File: config.mk
export PLATFORM = asap7
export DESIGN_NAME = spart_echo_controller
export DESIGN_NICKNAME = d
export VERILOG_FILES = /design/src/rtl/spart_echo_controller.sv
export SDC_FILE = /design/constraint.sdc
export NUM_CORES = 1
export LEC_CHECK = 0
export ABC_AREA = 1
export BUFFER_PORTS_ARGS = -buffer_cell BUFx2_ASAP7_75t_R
export CORE_MARGIN = 1
export CORE_UTILIZATION = 55
export CORNER = TC
export CTS_BUF_LIST = BUFx4_ASAP7_75t_R BUFx8_ASAP7_75t_R BUFx16f_ASAP7_75t_R
export DETAILED_ROUTE_END_ITERATION = 10
export PLACE_DENSITY_LB_ADDON = 0.3
export SLEW_MARGIN = 0
export SYNTH_ARGS = -nofsm -noshare
export SYNTH_HDL_FRONTEND = slang
export SYNTH_SLANG_ARGS = --single-unit
File: constraint.sdc
# times in ps, capacitances in fF
create_clock -name clk -period 540 [get_ports clk]
set_input_delay 135 -clock clk [delete_from_list [all_inputs] [get_ports clk]]
set_output_delay 135 -clock clk [all_outputs]
set_load 1 [all_outputs]
File: src/rtl/spart_echo_controller.sv
// SPART echo controller: programs the baud divisor selected by br_cfg, then
// echoes every received byte back out, reprogramming whenever br_cfg changes.
module spart_echo_controller #(
    parameter logic [15:0] DIV_0 = 16'h0515,
    parameter logic [15:0] DIV_1 = 16'h028A,
    parameter logic [15:0] DIV_2 = 16'h0145,
    parameter logic [15:0] DIV_3 = 16'h00A2
) (
    input  logic       clk,
    input  logic       rst,
    input  logic [1:0] br_cfg,
    input  logic       rda,
    input  logic       tbr,
    input  logic [7:0] databus_in,
    output logic       iocs,
    output logic       iorw,
    output logic [1:0] ioaddr,
    output logic [7:0] databus_out,
    output logic       databus_oe,
    output logic       cfg_done,
    output logic [7:0] echo_count
);

    typedef enum logic [2:0] {
        IDLE    = 3'd0,
        CFG_LO  = 3'd1,
        CFG_HI  = 3'd2,
        WAIT_RX = 3'd3,
        READ    = 3'd4,
        WAIT_TX = 3'd5,
        WRITE   = 3'd6
    } state_t;

    state_t      state_reg, state_next;
    logic [1:0]  cfg_q_reg, cfg_q_next;
    logic [7:0]  rx_byte_reg, rx_byte_next;
    logic [7:0]  echo_count_reg, echo_count_next;
    logic        cfg_done_reg, cfg_done_next;
    logic [15:0] div_table [4];
    logic [15:0] divisor;

    generate
        for (genvar gi = 0; gi < 4; gi++) begin : g_div
            localparam logic [15:0] DIV_SEL = (gi == 0) ? DIV_0 :
                                              (gi == 1) ? DIV_1 :
                                              (gi == 2) ? DIV_2 : DIV_3;
            assign div_table[gi] = DIV_SEL;
        end
    endgenerate

    // Both divisor bytes come from the latched selection, never live br_cfg.
    assign divisor = div_table[cfg_q_reg];

    always_ff @(posedge clk or negedge rst) begin
        if (!rst) begin
            state_reg      <= IDLE;
            cfg_q_reg      <= 2'b00;
            rx_byte_reg    <= 8'h00;
            echo_count_reg <= 8'h00;
            cfg_done_reg   <= 1'b0;
        end else begin
            state_reg      <= state_next;
            cfg_q_reg      <= cfg_q_next;
            rx_byte_reg    <= rx_byte_next;
            echo_count_reg <= echo_count_next;
            cfg_done_reg   <= cfg_done_next;
        end
    end

    always_comb begin
        state_next      = state_reg;
        cfg_q_next      = cfg_q_reg;
        rx_byte_next    = rx_byte_reg;
        echo_count_next = echo_count_reg;
        cfg_done_next   = cfg_done_reg;
        iocs            = 1'b0;
        iorw            = 1'b0;
        ioaddr          = 2'b00;
        databus_out     = 8'h00;
        databus_oe      = 1'b0;

        case (state_reg)
            IDLE: begin
                state_next = CFG_LO;
            end
            CFG_LO: begin
                iocs        = 1'b1;
                ioaddr      = 2'b10;
                databus_out = divisor[7:0];
                databus_oe  = 1'b1;
                state_next  = CFG_HI;
            end
            CFG_HI: begin
                iocs          = 1'b1;
                ioaddr        = 2'b11;
                databus_out   = divisor[15:8];
                databus_oe    = 1'b1;
                cfg_done_next = 1'b1;
                state_next    = WAIT_RX;
            end
            WAIT_RX: begin
                // A rate change outranks pending receive data.
                if (br_cfg != cfg_q_reg) begin
                    cfg_done_next = 1'b0;
                    state_next    = CFG_LO;
                end else if (rda) begin
                    state_next = READ;
                end
            end
            READ: begin
                iocs         = 1'b1;
                iorw         = 1'b1;
                rx_byte_next = databus_in;
                state_next   = WAIT_TX;
            end
            WAIT_TX: begin
                if (tbr) state_next = WRITE;
            end
            WRITE: begin
                iocs            = 1'b1;
                databus_out     = rx_byte_reg;
                databus_oe      = 1'b1;
                echo_count_next = echo_count_reg + 8'd1;
                state_next      = WAIT_RX;
            end
            default: begin
                state_next = IDLE;
            end
        endcase

        if ((state_next == CFG_LO) && (state_reg != CFG_LO))
            cfg_q_next = br_cfg;
    end

    assign cfg_done   = cfg_done_reg;
    assign echo_count = echo_count_reg;

endmodule

### Word-level counts from Yosys, hierarchy flattened

Cells that the tools add are included.

* muxes and demuxes: 14
* order comparisons: 1
* bitwise operators: 1
* $add $sub $neg: 1
* reductions and logical operators: 7
* equal/unequal tests: 10

Operators by type and width (count)
* 16-bit binary-select mux with 2-bit select: 1
* 16-bit 2-to-1 mux: 2
* 8-bit case mux with 3 select lines: 1
* 3-bit case mux with 6 select lines: 1
* 3-bit == test, second input constant: 3
* 3-bit 2-to-1 mux: 3
* 8-bit by 1-bit adder with 8-bit output, second input constant: 1
* 3-bit by 1-bit == test with 1-bit output, second input constant: 2
* 3-bit by 2-bit == test with 1-bit output, second input constant: 2
* 1-bit 2-to-1 mux: 4
* 2-bit case mux with 2 select lines: 1
* 4-bit OR reduction: 1
* 3-bit >= comparator, second input constant: 1
* 3-bit logical NOT: 1
* 3-bit by 1-bit inequality test with 1-bit output, second input constant: 1
* 2-bit inverter with 3-bit output: 1
* 3-bit OR reduction: 1
* 2-bit inequality test: 1
* 2-bit inequality test, second input constant: 1
* 1-bit case mux with 2 select lines: 1
* 2-bit AND reduction: 1
* 2-bit nonzero test: 1
* 2-bit OR reduction: 1
* 1-bit logical AND: 1

* register bits: 22
* input port bits: 14
* logic and storage cells: 39
* output and inout port bits: 22

### Longest topological paths before layout

Gate-level depths: netlist of the first run.

* depth after elaboration: 5
* depth in mapped cells: 10
* gate-level depth less buffers: 9

### Worst setup path after synthesis of the first run

Ideal clock, no wire load.

* path type: flip-flop to output port
* from: register state_reg[2]
* to: output port iocs
* required time: 405.0 ps
* arrival time: 199.0 ps
* cell stages (with the launch flop): 7
* slack: 206.0 ps
* buffers on the path: 3
* path through: DFFASRHQNx1 BUFx6f INVx3 AND3x1 BUFx3 BUFx3 OR3x1

* cells in the longest elaborated chain, start to end: 3
* elaborated cells between the ends (all ways): 6
* those cells by class: eq/ne: 4; mux: 1; reduce/logical: 1

RTL lines
* start, declared: line 34 `state_t state_reg, state_next;`
* start signal, assigned: line 62 `state_reg <= state_next;`
* 3-bit == test (tied with other cells): line 82 `case (state_reg)`
* 4-bit OR reduction (no source line) (*)
* 1-bit 2-to-1 mux (*): line 82
* end, declared: line 15 `output logic iocs,`

Mark *: on every way between the ends. The rest lies on a longest branch, timed or not.

### Final worst setup path of the first run

* from: register state_reg[1]
* to: output port databus_out[2]

* cells in the longest elaborated chain, start to end: 2
* elaborated cells between the ends (all ways): 4
* those cells by class: eq/ne: 3; mux: 1

RTL lines
* 3-bit == test (tied with other cells): line 82
* 8-bit case mux with 3 select lines (*): line 82
* end, declared: line 18 `output logic [7:0] databus_out,`

Marked as above.

==> metrics, run 1 <==
residual DRC count 0; clk slew on worst S/H paths between 20 and 30 ps; Peak VDD IR approximately 2900 uV; GRT Total Usage 0.0710; Reg power frac 0.333; static leakage between 0.015 and 0.02 uW; slowest cell on the critical path DFFASRHQNx1; final antenna-violating net count 0; CP peak stage delay slightly above 100 ps; count of buffer and inverter cells on the critical path 2; M3 wire len between 150 and 200 um; CP Launch Type register; P_int about 140 uW; top layer in use M5; I/O Buffers 35; Chip Height between 8 and 9 um; 1st-iter DRT viols between 50 and 60; placed wire-length estimate between 300 and 400 um; Clock Power Share 0.099; area delta synth->final 20.9%; postcts setup bufs 0; clk buf depth 2; Ports 36; kind of critical path reg -> out; Slew @ Worst Pin just under 100 ps; top cells by instance count after synthesis INVx1, DFFASRHQNx1, NOR2x1; DRT M2 WL 115 um; RSZ-0062 raised after global routing false; Crit. End Element output port; post-cts gate resize count 0; filler instances 194; Core Area between 30 and 40 um2; post-synthesis cell type count 27; vias per std cell ~5.7; most frequent cell after synthesis INVx1; cell total after placement approximately 240; Synth top area share 0.404; Root Buffer BUFx4; share of layout cells above drive strength 1 0.304; ant diodes 0; number of max-cap violations 0; die area 66.0 um2; f_max ~2200 MHz; clock sink total 22; CP Cell Sequence INVx3 -> AND3x1 -> AO221x2 -> BUFx2; Die Wd approximately 8.1 um; #FFs+latches synth 22; final wirelength roughly 360 um; Design Area, Final approximately 25 um2; Slew HR 0.691; vias around 1400; critical path peak fanout 12; status finished, final reports clean; hold_buf cts 0; Synth Flop Type DFFASRHQNx1; Post-Synthesis Cells roughly 150; grt total ovfl 0; area of the multi-input gates ~9.9 um2; FFs w/ async S/R, synth 1.00; Routability Congestion 0.514; power share of the combinational group 0.568; routed length per instance ~1.5 um; Arr. time, crit path 314 ps; P_sw 121 uW; crit path time final between 400 and 500 ps; Final Skew ~2.6 ps; first-pass GRT wire length around 610 um; largest net degree at the start of global routing 23; aggregate negative setup slack 0 ps; final std cells w/o fill between 200 and 250; average size of a mapped cell 0.137 um2; Syn Std Cell Area 20.6 um2; Initial Util 0.575; final net count 219; final period utilization 0.831; Synth warnings 1; vias in the first global route approximately 1400; sw frac 0.457; FF+latch area about 8.3 um2; Final Hold Fails 0; CTS tree built; Power Density about 11000 mW/mm2; Synth area leaders DFFASRHQNx1, NOR2x1, AO21x1, XOR2x2, INVx1; CTS H-tree depth 1; Top delay family on crit path flip-flops; FP Rows 22; Min-Delay Path Class reg -> reg; WL M4 a little under 40 um; post-synthesis sequential area ratio 0.404; dpl cell area approximately 25 um2; Synth area leader DFFASRHQNx1; worst-skew pair later-pin latency 53 ps; TritonCTS Buffers 3; Slew Viols, Final 0; Initial DRT Pass Iterations 3; Critical Path RT between 400 and 500 ps; Setup-failing EPs final 0
layout by cell type, fill, tap and decap left out, drive strengths merged, types with 2 or more instances in the layout:
| cell type | instances |
|---|---|
| AND3 | 9 |
| TIEHI | 22 |
| NAND2 | 7 |
| OR3 | 3 |
| OAI21 | 7 |
| XOR2 | 8 |
| NAND3 | 4 |
| DFFASRHQN | 22 |
| AO32 | 5 |
| BUF | 39 |
| AO21 | 14 |
| AO221 | 2 |
| AOI21 | 3 |
| NOR2 | 23 |
| NOR3 | 2 |
| INV | 32 |
kinds of logic (layout without fill, tap and decap cells):
| family | Yosys count | count (layout) | share of synthesized area |
|---|---|---|---|
| AO/OA/AOI/OAI | 32 | 32 | 0.166 |
| XOR/XNOR | 8 | 8 | 0.0629 |
| buffers and inverters | 39 | 71 | 0.117 |
| flip-flops | 22 | 22 | 0.404 |
| other | 1 | 22 | 0.00212 |
| AND/OR/NAND/NOR | 49 | 49 | 0.249 |
layer usage:
layer,vias up,track usage
M7,-,0
M1,560,-
M2,735,0.137
M5,0,0.0229
M3,89,0.154
M6,0,0
M4,25,0.0312
power by group through the flow:
stage	logic [uW]	clock network (uW)	registers [uW]
4_1_cts	151	26.5	88.4
3_3_place_gp	149	0	88.7
2_1_floorplan	139	0	77.4
6_report	151	26.3	88.4
5_1_grt	158	27.8	89.8
3_5_place_dp	151	0	89.7
metrics by stage:
step	setup slack, ps	hold slack (ps)	utilization	total power [uW]
after floorplan	206	62.5	-	217
after global placement	158	64.7	0.684	238
after detailed placement	154	65.6	0.684	240
after CTS	92.1	64.5	0.695	266
after global routing	84.4	66.3	0.695	275
final	91.4	63.7	0.695	265
worst paths after layout:
check | startpoint | to | slack, ps | cells past startpoint
max | state_reg[1] | databus_out[2] | 91 | 4
min | echo_count[6] | echo_count[6] | 64 | 1
max reg2reg | state_reg[1] | echo_count[5] | 228 | 6
min reg2reg | echo_count[6] | echo_count[6] | 64 | 1
max in group asynchronous | rst | echo_count[4] | 426 | 1
min in group asynchronous | rst | cfg_q_reg[0] | 90 | 1
final cells by class:
class,count,area share
multi-input combinational,89,0.395
sequential,22,0.334
timing repair buffer,36,0.106
inverter,31,0.0602
tap,44,0.0514
tie,22,0.0386
clock buffer,3,0.0123
clock inverter,1,0.00292
Power figures use the tool's default switching activity.
==> run 2: changes to the inputs <==
ABC_AREA = 0   (was 1)
CORE_UTILIZATION = 47   (was 55)
clock period = 360 ps   (was 540 ps; I/O delays follow)
==> metrics, run 2 <==
Crit path depth 4 (unchanged); top cells by instance count after synthesis DFFASRHQNx1, INVx1, AO21x1; Slew @ Worst Pin 98.3 ps (-0.543 ps); Synth Flop Type DFFASRHQNx1; most frequent cells in the layout BUFx2, DFFASRHQNx1, TIEHIx1, INVx1, AO21x1; aggregate negative setup slack 0 ps (unchanged); Final Hold Fails 0 (unchanged); residual DRC count 0 (unchanged); Final Util 0.634 (-0.0609); Crit. End Element output port; Top delay family on crit path flip-flops; worst setup path start state_reg[1]; Initial DRT Pass Iterations 2 (-1); CTS tree built; grt total ovfl 0 (unchanged); Routability Congestion 0.506 (-1.6%); postcts setup bufs 2 (+2); Arr. time, crit path 258 ps (-55 ps); final antenna-violating net count 0 (unchanged); Die Wd 8.04 um (-1.1%); CP peak stage delay 73 ps (-28 ps); Ports 36 (unchanged); post-synthesis cell type count 26 (-3.7%); cell total after placement 218 (-11%); Chip Height 8.04 um (-1.1%); slowest cell on the critical path DFFASRHQNx1; GRT Total Usage 0.0621 (-0.00896); crit path to databus_out[6]; Min-Delay Path Class in -> async; Core Area 35.6 um2 (-0.89%); I/O Buffers 35 (unchanged); static leakage 0.0158 uW (-5.8%); Setup-failing EPs final 0 (unchanged); reg2reg setup slack 89 ps (-139 ps); Slew HR 0.693 (+0.00170); terminus of the critical flop-to-flop path echo_count[7]; routed length per instance 1.43 um (-2.8%); die area 64.6 um2 (-2.1%); CTS H-tree depth 1 (unchanged); share of layout cells above drive strength 1 0.348 (+0.0441); Synth area leaders DFFASRHQNx1, AO21x1, NOR2x1, XNOR2x2, INVx1; final std cells w/o fill 225 (-9.3%); final net count 196 (-11%); Fin Hold WS 45.5 ps (-18.2 ps); #FFs+latches synth 22 (unchanged); worst r2r src state_reg[2]; vias 1254 (-11%); FP Rows 22 (unchanged); CP Launch Type register; first-pass GRT wire length 523 um (-14%); Final Skew 3.08 ps (+0.491 ps); Synth top area share 0.486 (+0.0824); RSZ-0062 raised after global routing false; clk buf depth 2 (unchanged); TritonCTS Buffers 3 (unchanged); commonest non-fill, non-tap cell in the layout BUFx2; CP Cell Sequence INVx1 -> AND3x1 -> AO32x1 -> BUFx2; placed wire-length estimate 253 um (-16%); f_max 2870 MHz; ant diodes 0 (unchanged); Critical Path RT 270 ps (-135 ps); clock sink total 22 (unchanged); worst-skew pair later-pin latency 53 ps (about the same); R2R cell count 5 (-1); Power Density 16000 mW/mm2 (+51%); post-synthesis sequential area ratio 0.486 (+0.0824); final period utilization 0.967; most frequent cell after synthesis DFFASRHQNx1; Peak VDD IR 4630 uV (+61%); Slew Viols, Final 0 (unchanged); average size of a mapped cell 0.144 um2 (+5.4%); final wirelength 321 um (-12%); vias per std cell 5.57 (-1.9%); Synth warnings 1 (unchanged); Post-Synthesis Cells 119 (-21%); count of buffer and inverter cells on the critical path 2 (unchanged); post-cts gate resize count 0 (unchanged); hold_buf cts 0 (unchanged); FFs w/ async S/R, synth 1.00 (unchanged); status finished, final reports clean; Root Buffer BUFx4; Synth area leader DFFASRHQNx1; kind of critical path reg -> out; area delta synth->final 31.6%; Initial Util 0.482 (-0.0931); 1st-iter DRT viols 16 (-69%); clk slew on worst S/H paths 24 ps (-2 ps); crit path time final between 300 and 400 ps; largest net degree at the start of global routing 23 (unchanged); vias in the first global route 1195 (-14%); number of max-cap violations 0 (unchanged); Syn Std Cell Area 17.1 um2 (-17%); critical path peak fanout 7 (-5)
==> run 2: final cells by class <==
class | count | area [um2]
inverter | 20 | 0.904
tie | 22 | 0.962
timing repair buffer | 41 | 3.08
sequential | 22 | 8.34
multi-input combinational | 72 | 7.52
fill | 209 | 13.0
clock buffer | 4 | 0.481
tap | 44 | 1.28
==> run 2: report_power, final <==
| part | switching [uW] | internal (uW) | total [uW] |
|---|---|---|---|
| clock network | 21.6 | 24.4 | 46.1 |
| registers | 24.3 | 95.1 | 119 |
| logic | 89.4 | 106 | 196 |
==> run 2: worst reg2reg max path: stages (launching register included) <==
cell	delay, ps
DFFASRHQNx1	73
BUFx3	33
OR4x1	37
OR3x2	44
OR5x1	55
XNOR2x1	14
==> run 2: logic make-up (layout without fill, tap and decap cells) <==
kind of cell | after synthesis | after routing | share of synthesized area
buffers and inverters | 24 | 65 | 0.0723
and+or+nand+nor | 36 | 36 | 0.190
xor gates and xnor gates | 10 | 10 | 0.0952
other | 1 | 22 | 0.00255
DFF | 22 | 22 | 0.486
AOI/OAI and AO/OA | 26 | 26 | 0.154
==> run 2: through the flow <==
stage               cell area, um2  setup slack, ps  total power [uW]
floorplan                     18.1             65.1               260
detailed placement            21.8             57.8               310
finish                        22.6             11.9               361
global placement              21.8             58.8               308
CTS                           22.5             5.35               361
global route                  22.6             1.15               374
==> run 2: metal layers <==
layer / global-route usage / wire length (um) / vias to the layer above
M6: 0 / 0 / 0
M3: 0.126 / 158 / 72
M7: 0 / 0 / -
M4: 0.0302 / 34 / 23
M1: - / - / 492
M5: 0.0271 / 19 / 0
M2: 0.122 / 108 / 667
==> run 2: worst min-delay path by stage <==
stage / to / slack, ps / cells past startpoint
global placement: echo_count[7] / 66 / 2
global route: state_reg[0] / 49 / 2
finish: cfg_done / 45 / 1
detailed placement: echo_count[7] / 66 / 2
CTS: cfg_done / 48 / 1
floorplan: echo_count[7] / 67 / 2
==> run 3: changes to the inputs <==
SETUP_SLACK_MARGIN = 40.0   (was default)
==> metrics, run 3 (synthesis results as in run 2) <==
status finished, final reports clean; Ports 36 (unchanged); cell total after placement 218 (unchanged); Top delay family on crit path flip-flops; Routability Congestion 0.506 (unchanged); Slew Viols, Final 0 (unchanged); Peak VDD IR 5250 uV (+13%); sw frac 0.370 (-0.00516); worst-skew pair later-pin latency 52 ps (about the same); grt total ovfl 0 (unchanged); Root Buffer BUFx4; clock sink total 22 (unchanged); clk buf depth 2 (unchanged); Final Hold Fails 0 (unchanged); CP peak stage delay 76 ps (+3 ps); P_sw 142 uW (+4.7%); Crit. End Element output port; Die Wd 8.04 um (unchanged); vias in the first global route 1226 (+2.6%); Core Area 35.6 um2 (unchanged); GRT Total Usage 0.0640 (+0.00190); vias per std cell 5.59 (+0.24%); I/O Buffers 35 (unchanged); CP Cell Sequence BUFx3 -> AND2x4 -> AO21x1 -> AO32x1 -> BUFx3; slowest cell on the critical path DFFASRHQNx1; CTS H-tree depth 1 (unchanged); final period utilization 0.949 (-0.0184); aggregate negative setup slack 0 ps (unchanged); ant diodes 0 (unchanged); cell mode on critical path BUFx3; power share of the combinational group 0.568 (+0.026); Critical Path RT 270 ps (about the same); Initial Util 0.482 (unchanged); final wirelength 329 um (+2.5%); Chip Height 8.04 um (unchanged); crit path time final 342 ps (-6.61 ps); kind of critical path reg -> out; Clock Power Share 0.119 (-0.009); vias 1285 (+2.5%); count of buffer and inverter cells on the critical path 2 (unchanged); hold_buf cts 0 (unchanged); Slew @ Worst Pin 96.9 ps (-1.39 ps); residual DRC count 0 (unchanged); share of layout cells above drive strength 1 0.392 (+0.0444); P_int 242 uW (+7.0%); Reg power frac 0.313 (-0.018); CTS tree built; final net count 201 (+2.6%); Setup-failing EPs final 0 (unchanged); CP Launch Type register; Min-Delay Path Class in -> async; Initial DRT Pass Iterations 3 (+1); largest net degree at the start of global routing 23 (unchanged); Slew HR 0.697 (+0.00434); RSZ-0062 raised after global routing true; final antenna-violating net count 0 (unchanged); final std cells w/o fill 230 (+2.2%); FP Rows 22 (unchanged); static leakage 0.0174 uW (+9.6%); die area 64.6 um2 (unchanged); critical path peak fanout 4 (-3); first-pass GRT wire length 541 um (+3.4%); area delta synth->final 36.5%; Final Skew 2.59 ps (-0.488 ps); TritonCTS Buffers 3 (unchanged); clk slew on worst S/H paths 23 ps (about the same); most frequent cells in the layout BUFx2, DFFASRHQNx1, TIEHIx1, INVx1, AO21x1; Arr. time, crit path 252 ps (-7 ps); number of max-cap violations 0 (unchanged); f_max 2930 MHz (+1.9%); Power Density 16400 mW/mm2 (+2.4%); 1st-iter DRT viols 20 (+4); routed length per instance 1.43 um (+0.26%); placed wire-length estimate 253 um (unchanged); commonest non-fill, non-tap cell in the layout BUFx2
-- run 3: cell type report --
class                           instances  area, um2
Tap cell                               44       1.28
Timing Repair Buffer                   46       3.63
Tie cell                               22      0.962
Clock buffer                            4      0.481
Inverter                               20      0.919
Sequential cell                        22       8.34
Multi-Input combinational cell         72       7.79
Fill cell                             205       12.2
-- run 3: metrics by stage --
stage / power (uW) / hold WS, ps / area, um2 / util / setup slack [ps]
2_1_floorplan: 260 / 67.1 / 18.1 / - / 65.1
3_3_place_gp: 308 / 65.6 / 21.8 / 0.613 / 58.8
3_5_place_dp: 310 / 66.0 / 21.8 / 0.613 / 57.8
4_1_cts: 380 / 48.4 / 23.3 / 0.654 / 17.6
5_1_grt: 398 / 49.3 / 23.4 / 0.657 / 10.6
6_report: 383 / 47.7 / 23.4 / 0.657 / 18.5
-- run 3: timing repair --
item,4_1_cts,5_1_grt
gates cloned,0,0
resized for setup,7,4
pin swaps,3,0
setup buffers,8,0
endpoints found under the setup margin,10,12
-- run 3: path summary, 6_finish.rpt --
kind / startpoint / endpoint / slack, ps / cells after the start
worst max-delay path: state_reg[1] / databus_out[2] / 18 / 5
worst min-delay path: rst / cfg_done / 48 / 1
worst max register to register: state_reg[2] / echo_count[7] / 88 / 5
worst min register to register: echo_count[7] / echo_count[7] / 65 / 2
max in group asynchronous: rst / echo_count[5] / 290 / 1
min in group clk: rda / state_reg[0] / 50 / 2
-- run 3: metal layers --
metal	GRT usage	vias up	wire length, um
M5	0.0278	0	20
M4	0.0302	23	31
M1	-	502	-
M6	0	0	0
M7	0	-	0
M2	0.126	687	113
M3	0.131	73	163
-- run 3: power groups by stage --
stage,clock [uW],combinational (uW),sequential [uW]
2_1_floorplan,0,141,119
3_3_place_gp,0,183,125
3_5_place_dp,0,184,126
4_1_cts,46.6,214,120
5_1_grt,48.4,227,122
6_report,45.6,218,120
